File: config.mk
export PLATFORM = asap7
export DESIGN_NAME = alu_input_sequencer_flat
export DESIGN_NICKNAME = d
export VERILOG_FILES = /design/src/rtl/alu_input_sequencer_if.sv /design/src/rtl/alu_input_sequencer.sv /design/src/flat_wrapper.sv
export SDC_FILE = /design/constraint.sdc
export NUM_CORES = 1
export LEC_CHECK = 0
export ABC_CLOCK_PERIOD_IN_PS = 770
export BUFFER_PORTS_ARGS = -buffer_cell BUFx4_ASAP7_75t_R
export CAP_MARGIN = 20
export CORE_UTILIZATION = 30
export CORNER = WC
export DETAILED_ROUTE_END_ITERATION = 10
export GPL_ROUTABILITY_DRIVEN = 0
export PLACE_DENSITY = 0.52
export REMOVE_ABC_BUFFERS = 1
export SYNTH_ARGS = -nofsm -noshare
export SYNTH_HDL_FRONTEND = slang
export SYNTH_HIERARCHICAL = 1
export SYNTH_MINIMUM_KEEP_SIZE = 0
export SYNTH_SLANG_ARGS = --single-unit
File: constraint.sdc
# times in ps, capacitances in fF
create_clock -name clk -period 770 [get_ports clk]
set_clock_uncertainty 5 [all_clocks]
set_input_delay 154 -clock clk [delete_from_list [all_inputs] [get_ports clk]]
set_output_delay 154 -clock clk [all_outputs]
set_load 5 [all_outputs]
File: src/rtl/alu_input_sequencer_if.sv
// ---------------------------------------------------------------------------
// alu_input_sequencer_if
// Operand bus between the operand-entry sequencer and the downstream ALU.
//   a_o, b_o       : operand registers (N bits)
//   op_o           : 3-bit op code
//   op_sum_o       : sum-mode bit
//   op_subt_o      : subtract-mode bit
//   valid_o        : high while a complete operation is held
//   state_o        : sequencer state, also shown on LEDs
// master : driven by the sequencer
// slave  : read by the ALU / LED logic
// ---------------------------------------------------------------------------
interface alu_input_sequencer_if #(
   parameter int N = 4
);
   logic [N-1:0] a_o;
   logic [N-1:0] b_o;
   logic [2:0]   op_o;
   logic         op_sum_o;
   logic         op_subt_o;
   logic         valid_o;
   logic [1:0]   state_o;

   modport master (
      output a_o, b_o, op_o, op_sum_o, op_subt_o, valid_o, state_o
   );

   modport slave (
      input a_o, b_o, op_o, op_sum_o, op_subt_o, valid_o, state_o
   );
endinterface

File: src/rtl/alu_input_sequencer.sv
// ---------------------------------------------------------------------------
// alu_input_sequencer_btn
// Conditions one active-low, bouncing push-button into a single-cycle press
// pulse.
//   clk      : system clock
//   rst_n    : async active-low reset
//   btn_n    : raw button level (low = pressed), asynchronous
//   press_o  : registered one-cycle pulse on a debounced 1->0 transition
//
// The raw level goes through a 2-FF synchronizer. A counter tracks how many
// consecutive synchronized samples have differed from the debounced level;
// any agreeing sample clears it. On the DB_CYCLES-th differing sample the
// debounced level flips and the counter clears, so it never wraps.
// The press pulse is registered off a delayed copy of the debounced level,
// which puts the pulse one cycle after the flip.
// ---------------------------------------------------------------------------
module alu_input_sequencer_btn #(
   parameter int DB_CYCLES = 16
) (
   input  logic clk,
   input  logic rst_n,
   input  logic btn_n,
   output logic press_o
);
   localparam int CW = $clog2(DB_CYCLES + 1);
   localparam logic [CW-1:0] CNT_LAST = CW'(DB_CYCLES - 1);

   logic          sync1_q, sync1_d;
   logic          sync2_q, sync2_d;
   logic          db_q, db_d;
   logic          db_dly_q, db_dly_d;
   logic          press_q, press_d;
   logic [CW-1:0] cnt_q, cnt_d;

   always_comb begin
      sync1_d  = btn_n;
      sync2_d  = sync1_q;
      db_d     = db_q;
      cnt_d    = '0;
      if (sync2_q != db_q) begin
         if (cnt_q == CNT_LAST) begin
            db_d  = sync2_q;
            cnt_d = '0;
         end else begin
            cnt_d = cnt_q + CW'(1);
         end
      end
      db_dly_d = db_q;
      // Falling debounced edge only; releases produce nothing.
      press_d  = db_dly_q & ~db_q;
   end

   always_ff @(posedge clk or negedge rst_n) begin
      if (!rst_n) begin
         sync1_q  <= 1'b1;
         sync2_q  <= 1'b1;
         db_q     <= 1'b1;
         db_dly_q <= 1'b1;
         press_q  <= 1'b0;
         cnt_q    <= '0;
      end else begin
         sync1_q  <= sync1_d;
         sync2_q  <= sync2_d;
         db_q     <= db_d;
         db_dly_q <= db_dly_d;
         press_q  <= press_d;
         cnt_q    <= cnt_d;
      end
   end

   assign press_o = press_q;
endmodule

// ---------------------------------------------------------------------------
// alu_input_sequencer
// Operand-entry front end for the N-bit ALU. One load press advances one
// step: A, then B, then op code + mode bits, then READY; a further load wraps
// back to LOAD_A without disturbing the held operands. A clear press returns
// everything to reset values and wins over a simultaneous load.
//   clk          : system clock, rising edge
//   rst_n        : async active-low reset
//   sw_i         : data switches (N bits), asynchronous
//   op_sw_i      : op-code switches, asynchronous
//   btn_load_n   : load/advance button, active-low, bouncing
//   btn_clear_n  : clear button, active-low, bouncing
//   alu          : operand bus to the ALU (master side)
//
//   state   | meaning
//   --------+-----------------------------------------------
//   LOAD_A  | waiting for load press to capture operand A
//   LOAD_B  | waiting for load press to capture operand B
//   LOAD_OP | waiting for load press to capture op code/mode
//   READY   | operation complete, valid_o high
// ---------------------------------------------------------------------------
module alu_input_sequencer #(
   parameter int N         = 4,
   parameter int DB_CYCLES = 16
) (
   input  logic                  clk,
   input  logic                  rst_n,
   input  logic [N-1:0]          sw_i,
   input  logic [2:0]            op_sw_i,
   input  logic                  btn_load_n,
   input  logic                  btn_clear_n,
   alu_input_sequencer_if.master alu
);
   typedef enum logic [1:0] {
      LOAD_A  = 2'b00,
      LOAD_B  = 2'b01,
      LOAD_OP = 2'b10,
      READY   = 2'b11
   } state_t;

   localparam logic [2:0] OP_RESET = 3'b111;

   logic load_ev;
   logic clear_ev;

   state_t       state_q, state_d;
   logic [N-1:0] a_q, a_d;
   logic [N-1:0] b_q, b_d;
   logic [2:0]   op_q, op_d;
   logic         op_sum_q, op_sum_d;
   logic         op_subt_q, op_subt_d;
   logic         valid_q, valid_d;

   alu_input_sequencer_btn #(.DB_CYCLES(DB_CYCLES)) u_btn_load (
      .clk     (clk),
      .rst_n   (rst_n),
      .btn_n   (btn_load_n),
      .press_o (load_ev)
   );

   alu_input_sequencer_btn #(.DB_CYCLES(DB_CYCLES)) u_btn_clear (
      .clk     (clk),
      .rst_n   (rst_n),
      .btn_n   (btn_clear_n),
      .press_o (clear_ev)
   );

   always_ff @(posedge clk or negedge rst_n) begin
      if (!rst_n) begin
         state_q <= LOAD_A;
      end else begin
         state_q <= state_d;
      end
   end

   always_comb begin
      state_d   = state_q;
      a_d       = a_q;
      b_d       = b_q;
      op_d      = op_q;
      op_sum_d  = op_sum_q;
      op_subt_d = op_subt_q;

      if (clear_ev) begin
         state_d   = LOAD_A;
         a_d       = '0;
         b_d       = '0;
         op_d      = OP_RESET;
         op_sum_d  = 1'b0;
         op_subt_d = 1'b0;
      end else if (load_ev) begin
         case (state_q)
            LOAD_A: begin
               a_d     = sw_i;
               state_d = LOAD_B;
            end
            LOAD_B: begin
               b_d     = sw_i;
               state_d = LOAD_OP;
            end
            LOAD_OP: begin
               op_d      = op_sw_i;
               op_sum_d  = sw_i[0];
               op_subt_d = sw_i[1];
               state_d   = READY;
            end
            READY: begin
               state_d = LOAD_A;
            end
            default: begin
               state_d = LOAD_A;
            end
         endcase
      end

      // Registered off the next state so valid rises with the op capture.
      valid_d = (state_d == READY);
   end

   always_ff @(posedge clk or negedge rst_n) begin
      if (!rst_n) begin
         a_q       <= '0;
         b_q       <= '0;
         op_q      <= OP_RESET;
         op_sum_q  <= 1'b0;
         op_subt_q <= 1'b0;
         valid_q   <= 1'b0;
      end else begin
         a_q       <= a_d;
         b_q       <= b_d;
         op_q      <= op_d;
         op_sum_q  <= op_sum_d;
         op_subt_q <= op_subt_d;
         valid_q   <= valid_d;
      end
   end

   assign alu.a_o       = a_q;
   assign alu.b_o       = b_q;
   assign alu.op_o      = op_q;
   assign alu.op_sum_o  = op_sum_q;
   assign alu.op_subt_o = op_subt_q;
   assign alu.valid_o   = valid_q;
   assign alu.state_o   = state_q;
endmodule

File: src/flat_wrapper.sv
// flat-port wrapper written by rule: the top's interface ports become plain ports
module alu_input_sequencer_flat 
#(
   parameter int N         = 4,
   parameter int DB_CYCLES = 16
)
  (clk, rst_n, sw_i, op_sw_i, btn_load_n, btn_clear_n, alu_a_o, alu_b_o, alu_op_o, alu_op_sum_o, alu_op_subt_o, alu_valid_o, alu_state_o);
  alu_input_sequencer_if #(.N(N)) alu_i ();
  input  logic clk;
  input  logic rst_n;
  input  logic [N-1:0] sw_i;
  input  logic [2:0] op_sw_i;
  input  logic btn_load_n;
  input  logic btn_clear_n;
  output wire logic [$bits(alu_i.a_o)-1:0] alu_a_o;
  output wire logic [$bits(alu_i.b_o)-1:0] alu_b_o;
  output wire logic [$bits(alu_i.op_o)-1:0] alu_op_o;
  output wire logic [$bits(alu_i.op_sum_o)-1:0] alu_op_sum_o;
  output wire logic [$bits(alu_i.op_subt_o)-1:0] alu_op_subt_o;
  output wire logic [$bits(alu_i.valid_o)-1:0] alu_valid_o;
  output wire logic [$bits(alu_i.state_o)-1:0] alu_state_o;
  assign alu_a_o = alu_i.a_o;
  assign alu_b_o = alu_i.b_o;
  assign alu_op_o = alu_i.op_o;
  assign alu_op_sum_o = alu_i.op_sum_o;
  assign alu_op_subt_o = alu_i.op_subt_o;
  assign alu_valid_o = alu_i.valid_o;
  assign alu_state_o = alu_i.state_o;
  alu_input_sequencer #(.N(N), .DB_CYCLES(DB_CYCLES)) u_core (.clk(clk), .rst_n(rst_n), .sw_i(sw_i), .op_sw_i(op_sw_i), .btn_load_n(btn_load_n), .btn_clear_n(btn_clear_n), .alu(alu_i));
endmodule
File: asap7_excerpts/config.mk
# Excerpt of asap7/config.mk
# A value set with ?= is a default, which the design's own settings replace.
export DONT_USE_CELLS          = *x1p*_ASAP7* *xp*_ASAP7*
export DONT_USE_CELLS          += SDF* ICG*
export IO_PLACER_H             ?= M4
export IO_PLACER_V             ?= M5
export MIN_ROUTING_LAYER       ?= M2
export MIN_CLK_ROUTING_LAYER   ?= M4
export MAX_ROUTING_LAYER       ?= M7
File: asap7_excerpts/tech.lef
# Excerpt of asap7/lef/asap7_tech_1x_201209.lef
LAYER M1
  TYPE ROUTING ;
  DIRECTION VERTICAL ;
  PITCH 0.036 ;
  WIDTH 0.018 ;
END M1
LAYER M2
  TYPE ROUTING ;
  DIRECTION HORIZONTAL ;
  WIDTH 0.018 ;
  PITCH 0.045 0.036 ;
END M2
LAYER M3
  TYPE ROUTING ;
  DIRECTION VERTICAL ;
  PITCH 0.036 ;
  WIDTH 0.018 ;
END M3
LAYER M4
  TYPE ROUTING ;
  DIRECTION HORIZONTAL ;
  PITCH 0.048 ;
  WIDTH 0.024 ;
END M4
LAYER M5
  TYPE ROUTING ;
  DIRECTION VERTICAL ;
  PITCH 0.048 ;
  WIDTH 0.024 ;
END M5
LAYER M6
  TYPE ROUTING ;
  DIRECTION HORIZONTAL ;
  PITCH 0.064 ;
  WIDTH 0.032 ;
END M6
LAYER M7
  TYPE ROUTING ;
  DIRECTION VERTICAL ;
  PITCH 0.064 ;
  WIDTH 0.032 ;
  TYPE ROUTING ;
  DIRECTION VERTICAL ;
END M7
# Excerpt of asap7/lef/asap7sc7p5t_28_R_1x_220121a.lef
SITE asap7sc7p5t
  CLASS CORE ;
  SIZE 0.054 BY 0.270 ;
END asap7sc7p5t
File: asap7_excerpts/setRC.tcl
# Excerpt of asap7/setRC.tcl
# Resistance in kohm and capacitance in fF, per um of wire. Final timing uses extracted values instead.
set_layer_rc -layer M2 -resistance 4.62311E-02 -capacitance 1.84542E-01
set_layer_rc -layer M3 -resistance 3.63251E-02 -capacitance 1.53955E-01
set_layer_rc -layer M4 -resistance 2.03083E-02 -capacitance 1.89434E-01
set_layer_rc -layer M5 -resistance 1.93005E-02 -capacitance 1.71593E-01
set_layer_rc -layer M6 -resistance 1.18619E-02 -capacitance 1.76146E-01
set_layer_rc -layer M7 -resistance 1.25311E-02 -capacitance 1.47030E-01
set_wire_rc -signal -resistance 3.23151E-02 -capacitance 1.73323E-01
set_wire_rc -clock -resistance 5.13971E-02 -capacitance 1.44549E-01
File: asap7_excerpts/cells.lib
/* Parts of the Liberty data used for synthesis and timing (excerpt, values as in the source).
   Cells: for some kinds of gate, the type with the most total area after synthesis of the first
   run. Some cells of the worst setup path after synthesis of the first run are included. Delay
   tables are given for some arcs of that path. Further tables are examples, with their first few
   index points only. Units and nominal conditions, the same in each file, are given once.
   Everything else is left out. */
/* asap7/lib/NLDM/asap7sc7p5t_INVBUF_RVT_SS_nldm_220122.lib.gz */
library (asap7sc7p5t_INVBUF_RVT_SS_nldm_211120) {
  delay_model : table_lookup;
  capacitive_load_unit (1,ff);
  leakage_power_unit : "1pW";
  time_unit : "1ps";
  voltage_unit : "1V";
  input_threshold_pct_fall : 50;
  input_threshold_pct_rise : 50;
  nom_temperature : 100;
  nom_voltage : 0.63;
  output_threshold_pct_fall : 50;
  output_threshold_pct_rise : 50;
  slew_lower_threshold_pct_fall : 10;
  slew_lower_threshold_pct_rise : 10;
  slew_upper_threshold_pct_fall : 90;
  slew_upper_threshold_pct_rise : 90;
  operating_conditions (PVT_0P63V_100C) {
    process : 1;
    temperature : 100;
    voltage : 0.63;
  }
  lu_table_template (delay_template_7x7_x1) {
    variable_1 : input_net_transition;
    variable_2 : total_output_net_capacitance;
  }
  cell (INVx1_ASAP7_75t_R) {
    area : 0.04374;
    leakage_power () {
      value : 707.158;
    }
    pin (Y) {
      direction : output;
      function : "!A";
    }
    pin (A) {
      direction : input;
      capacitance : 0.578766;
    }
  }
  cell (INVx2_ASAP7_75t_R) {
    area : 0.05832;
    pin (Y) {
      direction : output;
      function : "!A";
      timing () {
        related_pin : "A";
        timing_sense : negative_unate;
        timing_type : combinational;
        cell_rise (delay_template_7x7_x1) {
          index_1 ("5, 10, 20, 40, 80, 160, 320");
          index_2 ("1.44, 2.88, 5.76, 11.52, 23.04, 46.08, 92.16");
          values ( \
            "9.24584, 13.9292, 23.2217, 41.7422, 78.5059, 152.194, 299.513", \
            "10.9434, 15.7006, 24.985, 43.476, 80.2601, 153.899, 301.223", \
            "14.43, 19.3887, 28.6687, 47.0249, 83.9176, 157.628, 304.745", \
            "19.1038, 26.0429, 36.1645, 54.5015, 91.3986, 164.954, 312.827", \
            "25.2373, 34.8508, 49.1032, 69.9361, 106.631, 179.957, 326.987", \
            "33.0349, 46.119, 65.9546, 95.3076, 137.415, 210.504, 357.275", \
            "42.7588, 60.8245, 88.3944, 128.872, 187.182, 271.311, 419" \
          );
        }
      }
    }
    pin (A) {
      direction : input;
      capacitance : 1.10936;
    }
  }
}
/* asap7/lib/NLDM/asap7sc7p5t_SEQ_RVT_SS_nldm_220123.lib */
library (asap7sc7p5t_SEQ_RVT_SS_nldm_220123) {
  lu_table_template (delay_template_7x7) {
    variable_1 : input_net_transition;
    variable_2 : total_output_net_capacitance;
  }
  power_lut_template (passive_power_template_7x1) {
    variable_1 : input_transition_time;
  }
  cell (DFFASRHQNx1_ASAP7_75t_R) {
    area : 0.37908;
    leakage_power () {
      value : 4004.39;
    }
    pin (QN) {
      direction : output;
      function : "IQN";
      timing () {
        related_pin : "CLK";
        timing_sense : non_unate;
        timing_type : rising_edge;
        cell_fall (delay_template_7x7) {
          index_1 ("5, 10, 20, 40, 80, 160, 320");
          index_2 ("0.72, 1.44, 2.88, 5.76, 11.52, 23.04, 46.08");
          values ( \
            "80.3453, 89.6984, 103.894, 124.444, 157.11, 215.258, 327.35", \
            "82.1774, 91.5516, 105.75, 126.286, 158.988, 217.08, 329.112", \
            "85.879, 95.2297, 109.433, 129.978, 162.66, 220.817, 332.963", \
            "92.7843, 102.134, 116.347, 136.878, 169.595, 227.733, 339.94", \
            "103.8, 113.186, 127.4, 147.952, 180.674, 238.76, 350.848", \
            "119.48, 128.851, 143.06, 163.615, 196.357, 254.443, 366.515", \
            "141.763, 151.05, 165.217, 185.76, 218.484, 276.574, 388.898" \
          );
        }
      }
    }
    pin (CLK) {
      direction : input;
      capacitance : 0.433982;
      internal_power () {
        when : "(!D * !RESETN * !SETN * !QN)";
        rise_power (passive_power_template_7x1) {
          index_1 ("5, 10, 20");
          values ( \
            "0.212268, 0.210696, 0.208206" \
          );
        }
      }
    }
    pin (D) {
      direction : input;
      capacitance : 0.527811;
    }
    pin (RESETN) {
      direction : input;
      capacitance : 0.704025;
    }
    pin (SETN) {
      direction : input;
      capacitance : 1.02641;
    }
    ff (IQN,IQNN) {
      clear : "!SETN";
      clocked_on : "CLK";
      next_state : "!D";
      preset : "!RESETN";
    }
  }
}
/* asap7/lib/NLDM/asap7sc7p5t_SIMPLE_RVT_SS_nldm_211120.lib.gz */
library (asap7sc7p5t_SIMPLE_RVT_SS_nldm_211120) {
  cell (NOR2x1_ASAP7_75t_R) {
    area : 0.08748;
    leakage_power () {
      value : 1352.53;
    }
    pin (Y) {
      direction : output;
      function : "(!A * !B)";
    }
    pin (A) {
      direction : input;
      capacitance : 0.940205;
    }
    pin (B) {
      direction : input;
      capacitance : 0.955654;
    }
  }
  cell (OR4x1_ASAP7_75t_R) {
    area : 0.10206;
    leakage_power () {
      value : 1032.95;
    }
    pin (Y) {
      direction : output;
      function : "(A) + (B) + (C) + (D)";
    }
    pin (A) {
      direction : input;
      capacitance : 0.553988;
    }
    pin (B) {
      direction : input;
      capacitance : 0.50988;
    }
    pin (C) {
      direction : input;
      capacitance : 0.505853;
    }
    pin (D) {
      direction : input;
      capacitance : 0.524946;
    }
  }
}
Yosys cells after proc, flatten, opt, wreduce, memory -nomap -nowiden --
Index checks and enable logic that the tools add are counted.
Storage, ports and cells: flip-flop bits (word level) 36, output and inout port bits 16, logic and storage cells 65
Cells by class: bitwise logic cells 4, add/subtract/negate cells 2, equal/unequal tests 8, reduce and logical (&&, ||, !) cells 10, multiplexer cells 22
Operators with widths (number):
- $mux 4 | 6
- $mux 5 | 4
- $add 5x1->5 const B | 2
- $eq 5x4->1 const B | 2
- $reduce_and 2->1 | 5
- $mux 3 | 3
- $pmux 2 s4 | 1
- $reduce_bool 2->1 | 4
- $eq 2x2->1 const B | 3
- $mux 1 | 6
- $mux 2 | 2
- $and 1x1->1 | 2
- $eq 2x1->1 const B | 1
- $logic_not 2->1 | 1
- $ne 1x1->1 | 2
- $not 1->1 | 2

Logic depth before layout (Yosys ltp) --
Gate-level depths: netlist of the first run.
word-level depth 5, gate-level depth with buffers 5, gate-level depth less buffers 4

Cells and area by module --
Netlist of the first run, hierarchy kept.
By module, submodules not included:
- alu_input_sequencer | sequential area each 6.065 sq um, cells an instance 89, times used 1, area an instance 12.510 sq um
- alu_input_sequencer_btn | sequential area each 3.791 sq um, cells an instance 30, times used 2, area an instance 5.555 sq um

Least setup slack after synthesis of the first run --
No wires, ideal clock.
path type register to output, start point reg u_core.state_q[0] (netlist: u_core/alu.state_o[0]), end point out alu_state_o[0], arrival 168.3 ps, setup slack 442.7 ps, cell stages (with the launch flop) 2, cells stage by stage DFFASRHQNx1 INVx2
RTL lines:
- start: declaration | RTL line alu_input_sequencer.sv:119 | state_t state_q, state_d;
- start signal: assignment | RTL line alu_input_sequencer.sv:145 | state_q <= state_d;
- end: declaration | RTL line flat_wrapper.sv:21 | output wire logic [$bits(alu_i.state_o)-1:0] alu_state_o;
No word-level cell between the ends.

Worst setup path after layout of the first run --
start point reg u_core.state_q[1] (netlist: u_core/alu.state_o[1]), end point out alu_state_o[1]
No word-level cell between the ends.

Use of the excerpt's cells after synthesis of the first run --
Instances and area:
- DFFASRHQNx1 | number 36, total area 13.647 sq um
- INVx1 | number 25, total area 1.094 sq um
- NOR2x1 | number 11, total area 0.962 sq um
- OR4x1 | number 9, total area 0.919 sq um
- INVx2 | number 2, total area 0.117 sq um
- types not in the excerpt (19) | number 66, total area 6.882 sq um
- all cells | number 149, total area 23.620 sq um

Cell delays on the worst setup path before layout of the first run --
No wires, ideal clock.
Launch: path type register to output, launch clock arrival 0.0 ps
Arc by arc:
- DFFASRHQNx1 | timing arc CLK to QN, edges rise to fall, input transition 0.0 ps, fanout 5, load 4.68 fF, arc delay 114.9 ps
- INVx2 | timing arc A to Y, edges fall to rise, input transition 76.9 ps, fanout 6, load 7.25 fF, arc delay 53.4 ps
At the end point: arrival 168.3 ps, required time 611.0 ps, setup slack 442.7 ps

==> results of run 1 <==
[worst max-delay path: cells and delay by family (launching register included)]
kind	cells	cell delay [ps]
buf+inv	2	107
flops	1	158
[power by group]
part / internal (W) / switching (W)
clock network: 0.0000104 / 0.0000147
registers: 0.0000292 / 0.00000138
logic: 0.00000407 / 0.00000464
[state kept, by name, summed over array words and instances (netlist names), 2 cells and up]
| signal | cells |
|---|---|
| u_core/u_btn_clear/cnt_q | 5 |
| u_core/u_btn_load/cnt_q | 5 |
| u_core/alu.a_o | 4 |
| u_core/alu.b_o | 4 |
| u_core/alu.op_o | 3 |
| u_core/alu.state_o | 2 |
[per-stage QoR]
step / setup WS [ps] / area (um2) / std cells
floorplan: 412 / 24.6 / 178
global placement: 366 / 29.1 / 268
detailed placement: 363 / 29.1 / 268
CTS: 261 / 29.8 / 276
global route: 247 / 29.8 / 276
finish: 266 / 29.8 / 276
[cell families (layout without fill, tap and decap cells)]
group           count (synthesis)  in the layout
xor+xnor                        4              4
other cells                     3             36
compound gates                 20             20
simple gates                   54             54
flops                          36             36
buf+inv                        32             62
[synthesized netlist by cell type, drive strengths merged]
cell | n | share of area [%]
AND5 | 4 | 2.0
OR3 | 5 | 1.9
NOR2 | 11 | 4.1
DFFASRHQN | 36 | 58
AOI21 | 4 | 2.0
AND3 | 7 | 3.1
OAI21 | 4 | 2.0
OR2 | 3 | 1.1
AND2 | 7 | 2.8
OR4 | 9 | 3.9
OA21 | 7 | 3.0
BUF | 4 | 2.1
NAND2 | 8 | 3.7
XOR2 | 4 | 2.7
TIEHI | 3 | 0.56
AO21 | 5 | 1.9
INV | 28 | 5.5
[routing by layer]
metal	share of wire (%)	up-vias
M1	-	561
M2	44	813
M3	46	56
M4	6.7	12
M5	2.8	0
M6	0	0
M7	0	-
[final cells by class]
type                    instances  area (um2)
tie cells                      36        1.57
inverters                      28        1.30
flip-flops and latches         36        13.6
clock inverters                 2       0.160
clock buffers                   6       0.569
fillers                       413        46.2
repair buffers                 26        2.65
well taps                      64        1.87
multi-input cells              78        8.05
[worst paths after layout]
check                           cells past startpoint                          to  slack [ps]
worst max-delay path                                2              alu_state_o[1]         266
worst min-delay path                                1  u_core/u_btn_clear/sync2_q          62
worst max register to register                      4          u_core/alu.op_o[0]         408
worst min register to register                      1  u_core/u_btn_clear/sync2_q          62
max in group asynchronous                           1  u_core/u_btn_clear/sync2_q         589
min in group asynchronous                           1           u_core/alu.a_o[3]          88
==> load_flow_metrics.sql, run 1 <==
INSERT INTO impl_metrics (metric_group, metric, value, unit) VALUES
('final_layout', 'antennaDiodeCount', '0', ''),
('yosys', 'yosysUniqueCellTypes', '24', ''),
('grt', 'first_pass_grt_wire_length', '605', 'um'),
('place', 'place_hpwl', '264', 'um'),
('clock_network', 'ctsLongestPathBuffers', '2', ''),
('grt', 'gr-usage-all-layers', '3.98', '%'),
('clock_network', 'clock-sinks', '36', ''),
('final_layout', 'final_net_count', '222', ''),
('floorplanning', 'die_h', '10.9', 'um'),
('grt', 'use_m4', '2.07', '%'),
('yosys', 'yosys_warnings', '35', ''),
('yosys', 'xor_and_xnor_fraction_of_the_mapped_netlist_area', '2.72', '%'),
('clock_network', 'cts_setup_buffers', '0', ''),
('clock_network', 'cts_tree', 'done', ''),
('final_layout', 'layout.cells.most_common_list', '36 x DFFASRHQNx1, 36 x TIEHIx1, 26 x BUFx4, 25 x INVx1, 11 x NOR2x1', ''),
('yosys', 'synth-compound-area-share', '8.83', '%'),
('setup_path', 'setup.worst_path.end_class', 'output pin', ''),
('grt', 'first_global_vias', '1304', ''),
('grt', 'gr-usage-m2', '9.27', '%'),
('clock_network', 'cts_htree_levels', '2', ''),
('clock_network', 'clk-insertion-delay-late', '79', 'ps'),
('sta', 'fin_crit_sh', '65.5', '%'),
('min_path', 'hold_path.class', 'register to register', ''),
('drt', 'ant_nets', '0', ''),
('clock_network', 'cts-buffers-inserted', '5', ''),
('yosys', 'yosys.area_share.adder', '0', '%'),
('floorplanning', 'die_area', '118', 'um2'),
('sta', 'timing.final.setup_violations', '0', ''),
('pwr', 'leakage_power_figure', '326', 'nW'),
('clock_network', 'cts.repair.resized', '0', ''),
('sta', 'tns', '0', 'ps'),
('grt', 'gr-usage-m3', '6.92', '%'),
('drt', 'average_wire_per_cell_in_the_routed_design', '1.30', 'um'),
('drt', 'drcViolationCount', '0', ''),
('grt', 'top_usage_layer', 'M2', ''),
('sta', 'period_minus_slack', '504', 'ps'),
('sta', 'fmaxAchievable', '1.98', 'GHz'),
('yosys', 'syn_avg_cell_area', '0.159', 'um2'),
('yosys', 'post_synth_inst_count', '149', ''),
('yosys', 'ys_ff_latch', '36', ''),
('drt', 'detailroute.wirelength.m4', '24', 'um'),
('setup_path', 'crit_start', 'u_core/alu.state_o[1]', ''),
('floorplanning', 'die_x', '10.9', 'um'),
('sta', 'finalMaxSlewViolations', '0', ''),
('final_layout', 'post_route_cells_drive_above_1_share', '29.2', '%'),
('min_path', 'holdCritStartpoint', 'u_core/u_btn_clear/sync1_q', ''),
('drt', 'm2Wirelength', '157', 'um'),
('floorplanning', 'core_area', '76.0', 'um2'),
('sta', 'rsz0062_at_grt', 'false', ''),
('drt', 'drt-pass1-iter-count', '2', ''),
('drt', 'vias_per_cell', '5.22', ''),
('setup_path', 'worstPathRequired', '611', 'ps'),
('final_layout', 'area_delta_synth_final', '26.2', '%'),
('setup_path', 'timing_worst_setup_path_type', 'register to output pin', ''),
('sta', 'worst_pin_slew', '239', 'ps'),
('setup_path', 'critical_path_arrival', '345', 'ps'),
('setup_path', 'start_kind', 'register', ''),
('place', 'port-buffer-count', '26', ''),
('sta', 'final_hold_viol_count', '0', ''),
('grt', 'pin_count_of_the_biggest_net_entering_global_routing', '37', ''),
('clock_network', 'clk_transition_reported_paths', '55', 'ps'),
('clock_network', 'cts-root-buf', 'BUFx2', ''),
('outcome', 'outcome', 'finished clean', ''),
('floorplanning', 'start_util', '31.1', '%'),
('setup_path', 'crit_path_max_incr_delay', '158', 'ps'),
('flow_run', 'timing.max_cap.violations', '0', ''),
('yosys', 'combinational_family_with_the_most_area_after_synthesis', 'simple AND/OR/NAND/NOR gates', ''),
('sta', 'max_slew_margin', '25.2', '%'),
('drt', 'drt_iter0_drc', '24', ''),
('yosys', 'yosysSeqAreaShare', '57.8', '%'),
('final_layout', 'final_util', '39.2', '%');
Note: power is estimated with default switching activity, not from simulation.
==> run 2, diff against run 1 <==
--- a/config.mk
+++ b/config.mk
@@ -5,14 +5,14 @@
 export SDC_FILE = /design/constraint.sdc
 export NUM_CORES = 1
 export LEC_CHECK = 0
-export ABC_CLOCK_PERIOD_IN_PS = 770
+export ABC_CLOCK_PERIOD_IN_PS = 410
 export BUFFER_PORTS_ARGS = -buffer_cell BUFx4_ASAP7_75t_R
 export CAP_MARGIN = 20
 export CORE_UTILIZATION = 30
 export CORNER = WC
 export DETAILED_ROUTE_END_ITERATION = 10
 export GPL_ROUTABILITY_DRIVEN = 0
-export PLACE_DENSITY = 0.52
+export PLACE_DENSITY = 0.54
 export REMOVE_ABC_BUFFERS = 1
 export SYNTH_ARGS = -nofsm -noshare
 export SYNTH_HDL_FRONTEND = slang
==> constraint.sdc (replaced) <==
# times in ps, capacitances in fF
create_clock -name clk -period 410 [get_ports clk]
set_clock_uncertainty 5 [all_clocks]
set_input_delay 82 -clock clk [delete_from_list [all_inputs] [get_ports clk]]
set_output_delay 82 -clock clk [all_outputs]
set_load 5 [all_outputs]
==> load_flow_metrics.sql, run 2 (same netlist as run 1, synthesis figures left out) <==
INSERT INTO impl_metrics (metric_group, metric, value, unit) VALUES
('place', 'port-buffer-count', '26', ''),
('pwr', 'vdd_ir_drop_max', '1.01', 'mV'),
('outcome', 'outcome', 'finished clean', ''),
('drt', 'drt-pass1-iter-count', '4', ''),
('drt', 'detailroute.wirelength.m4', '23', 'um'),
('setup_path', 'critical_path.top_delay_family', 'flip-flops', ''),
('drt', 'ant_nets', '0', ''),
('sta', 'max_slew_margin', '55.4', '%'),
('sta', 'worst_pin_slew', '143', 'ps'),
('clock_network', 'ctsLongestPathBuffers', '2', ''),
('sta', 'fmaxAchievable', '2.56', 'GHz'),
('setup_path', 'worst_setup_path_endpoint', 'alu_state_o[1]', ''),
('setup_path', 'setup.worst_path.end_class', 'output pin', ''),
('pwr', 'power_per_cell_area', '4040', 'nW/um2'),
('clock_network', 'cts-buffers-inserted', '5', ''),
('final_layout', 'area_delta_synth_final', '27.7', '%'),
('sta', 'timing.final.setup_violations', '0', ''),
('pwr', 'leakage_power_figure', '334', 'nW'),
('grt', 'first_global_vias', '1326', ''),
('final_layout', 'biggestRegsByFlops', 'u_core/u_btn_clear/cnt_q: 5 flops, u_core/u_btn_load/cnt_q: 5 flops', ''),
('sta', 'rsz0062_at_grt', 'false', ''),
('setup_path', 'worst_path_max_delay_cell', 'DFFASRHQNx1', ''),
('setup_path', 'crit-reg2reg-launch', 'u_core/u_btn_load/press_o', ''),
('place', 'dp_slack', '88.9', 'ps'),
('drt', 'drt_iter0_drc', '12', ''),
('floorplanning', 'core_area', '76.0', 'um2'),
('final_layout', 'antennaDiodeCount', '0', ''),
('setup_path', 'critical_path_arrival', '304', 'ps'),
('min_path', 'hold_path.class', 'input pin to async pin', ''),
('pwr', 'power_frac_comb', '13.8', '%'),
('drt', 'average_wire_per_cell_in_the_routed_design', '1.29', 'um'),
('sta', 'tns', '0', 'ps'),
('clock_network', 'cts_setup_buffers', '0', ''),
('sta', 'fin_crit_sh', '95.3', '%'),
('grt', 'grt-ovfl-total', '0', ''),
('clock_network', 'cts_tree', 'done', ''),
('drt', 'vias', '1426', ''),
('floorplanning', 'die_x', '10.9', 'um'),
('pwr', 'sw_frac_of_total', '29.8', '%'),
('drt', 'postRouteWirelength', '361', 'um'),
('setup_path', 'timing_worst_setup_path_type', 'register to output pin', ''),
('sta', 'finalMaxSlewViolations', '0', ''),
('setup_path', 'timing.reg2reg.setup_slack', '83', 'ps'),
('flow_run', 'timing.max_cap.violations', '0', ''),
('setup_path', 'critical_path.cell_chain', 'INVx2 > BUFx4', ''),
('setup_path', 'timing.critical_path.buf_inv', '2', ''),
('sta', 'final_hold_viol_count', '0', ''),
('clock_network', 'clk-insertion-delay-late', '76', 'ps'),
('drt', 'wl_m3', '166', 'um'),
('floorplanning', 'pin_count', '27', ''),
('grt', 'first_pass_grt_wire_length', '619', 'um'),
('pwr', 'power_frac_clock', '39.0', '%'),
('setup_path', 'crit_start', 'u_core/alu.state_o[1]', ''),
('clock_network', 'cts-root-buf', 'BUFx2', ''),
('setup_path', 'reg2regPathDepth', '4', ''),
('clock_network', 'cts_htree_levels', '2', ''),
('setup_path', 'timing.critical_path.fanout_max', '6', ''),
('final_layout', 'final_net_count', '227', ''),
('drt', 'm2Wirelength', '159', 'um'),
('final_layout', 'post_route_cells_drive_above_1_share', '30.6', '%'),
('place', 'place_hpwl', '261', 'um'),
('grt', 'gr-usage-all-layers', '4.04', '%'),
('sta', 'fin_hold_ws', '16.5', 'ps'),
('final_layout', 'stdcell_count', '280', ''),
('setup_path', 'start_kind', 'register', ''),
('setup_path', 'cp.depth', '2', ''),
('floorplanning', 'die_area', '118', 'um2'),
('floorplanning', 'placement_rows', '32', ''),
('grt', 'pin_count_of_the_biggest_net_entering_global_routing', '37', ''),
('sta', 'period_minus_slack', '391', 'ps'),
('pwr', 'internal_power', '0.0000852', 'W'),
('pwr', 'pwr-share-seq', '47.2', '%'),
('clock_network', 'clock-sinks', '36', ''),
('drt', 'drcViolationCount', '0', ''),
('setup_path', 'worstPathRequired', '323', 'ps'),
('sta', 'setup_ws_post_layout', '19.3', 'ps'),
('clock_network', 'clk_transition_reported_paths', '50', 'ps'),
('setup_path', 'critical_path.reg2reg.endpoint', 'u_core/alu.op_o[2]', ''),
('floorplanning', 'die_h', '10.9', 'um'),
('floorplanning', 'start_util', '31.1', '%'),
('drt', 'vias_per_cell', '5.09', ''),
('place', 'numPlacedInstances', '271', ''),
('setup_path', 'crit_path_max_incr_delay', '130', 'ps'),
('pwr', 'power_switching', '0.0000364', 'W'),
('final_layout', 'layout.cells.most_common_list', '36 x DFFASRHQNx1, 36 x TIEHIx1, 26 x BUFx4, 25 x INVx1, 11 x NOR2x1', '');
==> run 2: cell types whose count changed in the layout (fill, tap and decap cells not counted), sizes merged <==
cell  previous run  this run
INV             30        28
BUF             32        38
==> run 2: worst min-delay path by stage <==
stage	to	cells past startpoint	slack (ps)	startpoint
2_1_floorplan	u_core/alu.op_o[0]	0	34	rst_n
3_3_place_gp	u_core/u_btn_clear/sync2_q	1	63	u_core/u_btn_clear/sync1_q
3_5_place_dp	u_core/u_btn_clear/sync2_q	1	63	u_core/u_btn_clear/sync1_q
4_1_cts	u_core/u_btn_clear/sync1_q	1	1	btn_clear_n
5_1_grt	u_core/alu.op_subt_o	1	13	rst_n
6_report	u_core/alu.op_subt_o	1	17	rst_n
==> run 2: layer usage <==
metal	part of all wire [%]	track usage, %	vias up
M7	0	0	-
M6	0	0	0
M5	3.0	1.77	0
M4	6.4	1.87	16
M3	46	6.82	40
M2	44	9.62	800
M1	-	-	570
==> run 2: through the flow <==
stage	power, W	util [%]	instance area [um2]
final	0.000122	39.7	30.2
after global routing	0.000126	39.7	30.2
after CTS	0.000123	39.5	30.0
after detailed placement	0.0000760	38.5	29.3
after global placement	0.0000760	38.5	29.3
after floorplan	0.0000692	-	24.6
==> run 2: area by class of cell <==
| type | instances | area (um2) |
|---|---|---|
| clock buffers | 7 | 0.714 |
| repair buffers | 31 | 3.02 |
| well taps | 64 | 1.87 |
| tie cells | 36 | 1.57 |
| fillers | 402 | 45.9 |
| inverters | 28 | 1.30 |
| flip-flops and latches | 36 | 13.6 |
| multi-input cells | 78 | 8.05 |
==> run 2: power by group through the flow <==
stage / registers, W / logic, W / clock network, W
floorplan: 0.0000589 / 0.0000104 / 0
global placement: 0.0000593 / 0.0000167 / 0
detailed placement: 0.0000592 / 0.0000167 / 0
CTS: 0.0000575 / 0.0000167 / 0.0000488
global route: 0.0000578 / 0.0000178 / 0.0000507
finish: 0.0000575 / 0.0000168 / 0.0000476
==> run 2: worst reg2reg max path, delay by kind of cell, from the launching register on <==
kind                   cells  stage delay, ps
buffers and inverters      1              60
and+or+nand+nor            2              96
AOI/OAI and AO/OA          1              47
DFF                        1              94
==> run 2: what timing repair did <==
item | in CTS | in global routing
gates resized for setup | 0 | 0
endpoints found under the setup margin | 0 | 0
hold buffers | 0 | 2
endpoints found under the hold margin | 0 | 2
==> run 3, diff against run 2 <==
--- a/config.mk
+++ b/config.mk
@@ -7,12 +7,12 @@
 export LEC_CHECK = 0
 export ABC_CLOCK_PERIOD_IN_PS = 410
 export BUFFER_PORTS_ARGS = -buffer_cell BUFx4_ASAP7_75t_R
-export CAP_MARGIN = 20
 export CORE_UTILIZATION = 30
 export CORNER = WC
 export DETAILED_ROUTE_END_ITERATION = 10
 export GPL_ROUTABILITY_DRIVEN = 0
 export PLACE_DENSITY = 0.54
+export RECOVER_POWER = 50
 export REMOVE_ABC_BUFFERS = 1
 export SYNTH_ARGS = -nofsm -noshare
 export SYNTH_HDL_FRONTEND = slang
==> constraint.sdc (replaced) <==
# times in ps, capacitances in fF
create_clock -name clk -period 410 [get_ports clk]
set_clock_uncertainty 5 [all_clocks]
set_input_delay 82 -clock clk [delete_from_list [all_inputs] [get_ports clk]]
set_output_delay 82 -clock clk [all_outputs]
set_load 2 [all_outputs]
==> load_flow_metrics.sql, run 3 (same netlist as run 1, synthesis figures left out) <==
INSERT INTO impl_metrics (metric_group, metric, value, unit) VALUES
('floorplanning', 'pin_count', '27', ''),
('setup_path', 'worst_path_max_delay_cell', 'DFFASRHQNx1', ''),
('clock_network', 'clock-sinks', '36', ''),
('grt', 'pin_count_of_the_biggest_net_entering_global_routing', '37', ''),
('drt', 'postRouteWirelength', '361', 'um'),
('sta', 'timing.final.setup_violations', '0', ''),
('final_layout', 'antennaDiodeCount', '0', ''),
('drt', 'ant_nets', '0', ''),
('setup_path', 'start_kind', 'register', ''),
('final_layout', 'layout.cells.most_common_list', '36 x DFFASRHQNx1, 36 x TIEHIx1, 25 x BUFx4, 25 x INVx1', ''),
('sta', 'rsz0062_at_grt', 'false', ''),
('pwr', 'internal_power', '0.0000851', 'W'),
('setup_path', 'crit-reg2reg-launch', 'u_core/u_btn_load/press_o', ''),
('clock_network', 'cts_tree', 'done', ''),
('drt', 'average_wire_per_cell_in_the_routed_design', '1.29', 'um'),
('grt', 'first_global_vias', '1326', ''),
('place', 'place_hpwl', '261', 'um'),
('clock_network', 'ctsLongestPathBuffers', '2', ''),
('setup_path', 'worstPathRequired', '323', 'ps'),
('flow_run', 'timing.max_cap.violations', '0', ''),
('clock_network', 'cts_htree_levels', '2', ''),
('setup_path', 'worst_setup_path_endpoint', 'alu_state_o[1]', ''),
('setup_path', 'cp.depth', '2', ''),
('pwr', 'power_per_cell_area', '4000', 'nW/um2'),
('sta', 'final_hold_viol_count', '0', ''),
('pwr', 'pwr-share-seq', '47.8', '%'),
('drt', 'drt-pass1-iter-count', '4', ''),
('setup_path', 'critical_path.top_delay_family', 'flip-flops', ''),
('floorplanning', 'start_util', '31.1', '%'),
('setup_path', 'critical_path_arrival', '297', 'ps'),
('clock_network', 'cts-root-buf', 'BUFx2', ''),
('clock_network', 'cts_setup_buffers', '0', ''),
('setup_path', 'critical_path.cell_chain', 'INVx2 > BUFx4', ''),
('setup_path', 'timing_worst_setup_path_type', 'register to output pin', ''),
('drt', 'vias', '1426', ''),
('grt', 'grt-ovfl-total', '0', ''),
('pwr', 'power_switching', '0.0000350', 'W'),
('setup_path', 'timing.critical_path.fanout_max', '6', ''),
('min_path', 'hold_path.class', 'input pin to register', ''),
('sta', 'worst_pin_slew', '266', 'ps'),
('sta', 'tns', '0', 'ps'),
('clock_network', 'ctsHoldBuffers', '0', ''),
('floorplanning', 'die_h', '10.9', 'um'),
('floorplanning', 'die_x', '10.9', 'um'),
('sta', 'period_minus_slack', '384', 'ps'),
('sta', 'fmaxAchievable', '2.60', 'GHz'),
('place', 'port-buffer-count', '26', ''),
('clock_network', 'cts.repair.resized', '0', ''),
('outcome', 'outcome', 'finished clean', ''),
('pwr', 'power_frac_clock', '39.5', '%'),
('final_layout', 'post_route_cells_drive_above_1_share', '30.6', '%'),
('sta', 'fin_crit_sh', '93.7', '%'),
('floorplanning', 'placement_rows', '32', ''),
('setup_path', 'timing.critical_path.buf_inv', '2', ''),
('setup_path', 'crit_path_max_incr_delay', '130', 'ps'),
('clock_network', 'clk_transition_reported_paths', '49', 'ps'),
('grt', 'first_pass_grt_wire_length', '619', 'um'),
('pwr', 'leakage_power_figure', '333', 'nW'),
('grt', 'gr-usage-all-layers', '4.04', '%'),
('sta', 'max_slew_margin', '16.9', '%'),
('pwr', 'power_frac_comb', '12.7', '%'),
('setup_path', 'reg2regPathDepth', '4', ''),
('clock_network', 'cts-buffers-inserted', '5', ''),
('sta', 'finalMaxSlewViolations', '0', ''),
('setup_path', 'crit_start', 'u_core/alu.state_o[1]', ''),
('final_layout', 'final_net_count', '227', ''),
('final_layout', 'biggestRegsByFlops', 'u_core/u_btn_clear/cnt_q: 5 flops, u_core/u_btn_load/cnt_q: 5 flops', ''),
('drt', 'drcViolationCount', '0', ''),
('sta', 'fin_hold_ws', '30.5', 'ps'),
('drt', 'vias_per_cell', '5.09', ''),
('pwr', 'sw_frac_of_total', '29.1', '%'),
('floorplanning', 'core_area', '76.0', 'um2'),
('floorplanning', 'die_area', '118', 'um2'),
('setup_path', 'critical_path.reg2reg.endpoint', 'u_core/alu.op_o[2]', ''),
('clock_network', 'clk-insertion-delay-late', '76', 'ps'),
('setup_path', 'setup.worst_path.end_class', 'output pin', ''),
('final_layout', 'area_delta_synth_final', '27.6', '%'),
('pwr', 'vdd_ir_drop_max', '1.01', 'mV'),
('drt', 'drt_iter0_drc', '12', ''),
('setup_path', 'timing.reg2reg.setup_slack', '83', 'ps');
==> run 3: cell types whose count changed in the layout (fill, tap and decap cells not counted) <==
cell | before | now
BUFx2 | 10 | 11
BUFx4 | 26 | 25
==> run 3: routing by layer <==
| layer | routed length, um | part of all wire, % | global-route usage (%) | vias to the layer above |
|---|---|---|---|---|
| M7 | 0 | 0 | 0 | - |
| M6 | 0 | 0 | 0 | 0 |
| M5 | 11 | 3.0 | 1.77 | 0 |
| M4 | 23 | 6.4 | 1.87 | 16 |
| M3 | 166 | 46 | 6.82 | 40 |
| M2 | 159 | 44 | 9.62 | 800 |
| M1 | - | - | - | 570 |
==> run 3: worst reg2reg max path: cells and delay by family (launching register included) <==
kind	cells	stage delay [ps]
compound gates	1	47
simple gates	2	96
flops	1	94
buf+inv	1	60
==> run 3: through the flow <==
| stage | setup slack (ps) | instances | utilization [%] | total power, W | instance area, um2 |
|---|---|---|---|---|---|
| final | 25.7 | 280 | 39.6 | 0.000120 | 30.1 |
| after CTS | 22.9 | 278 | 39.5 | 0.000122 | 30.0 |
| after detailed placement | 88.9 | 271 | 38.5 | 0.0000745 | 29.3 |
| after global placement | 92.2 | 271 | 38.5 | 0.0000745 | 29.3 |
| after floorplan | 84.7 | 178 | - | 0.0000678 | 24.6 |
| after global routing | 12.2 | 280 | 39.6 | 0.000125 | 30.1 |
==> run 3: layout make-up <==
| class | count | area [um2] |
|---|---|---|
| fillers | 401 | 45.9 |
| flip-flops and latches | 36 | 13.6 |
| multi-input cells | 78 | 8.05 |
| repair buffers | 31 | 2.99 |
| well taps | 64 | 1.87 |
| tie cells | 36 | 1.57 |
| inverters | 28 | 1.30 |
| clock buffers | 7 | 0.714 |
==> run 3: worst min path at each step <==
stage	start	to	slack, ps	cells past startpoint
5_1_grt	btn_clear_n	u_core/u_btn_clear/sync1_q	23	2
6_report	btn_clear_n	u_core/u_btn_clear/sync1_q	30	2
4_1_cts	btn_clear_n	u_core/u_btn_clear/sync1_q	1	1
2_1_floorplan	rst_n	u_core/alu.op_o[0]	34	0
3_3_place_gp	u_core/u_btn_clear/sync1_q	u_core/u_btn_clear/sync2_q	63	1
3_5_place_dp	u_core/u_btn_clear/sync1_q	u_core/u_btn_clear/sync2_q	63	1
==> run 3: power groups by stage <==
stage	registers, W	logic (W)	clock network, W
2_1_floorplan	0.0000589	0.00000895	0
3_3_place_gp	0.0000593	0.0000153	0
3_5_place_dp	0.0000592	0.0000153	0
4_1_cts	0.0000575	0.0000153	0.0000488
5_1_grt	0.0000578	0.0000163	0.0000507
6_report	0.0000575	0.0000153	0.0000476
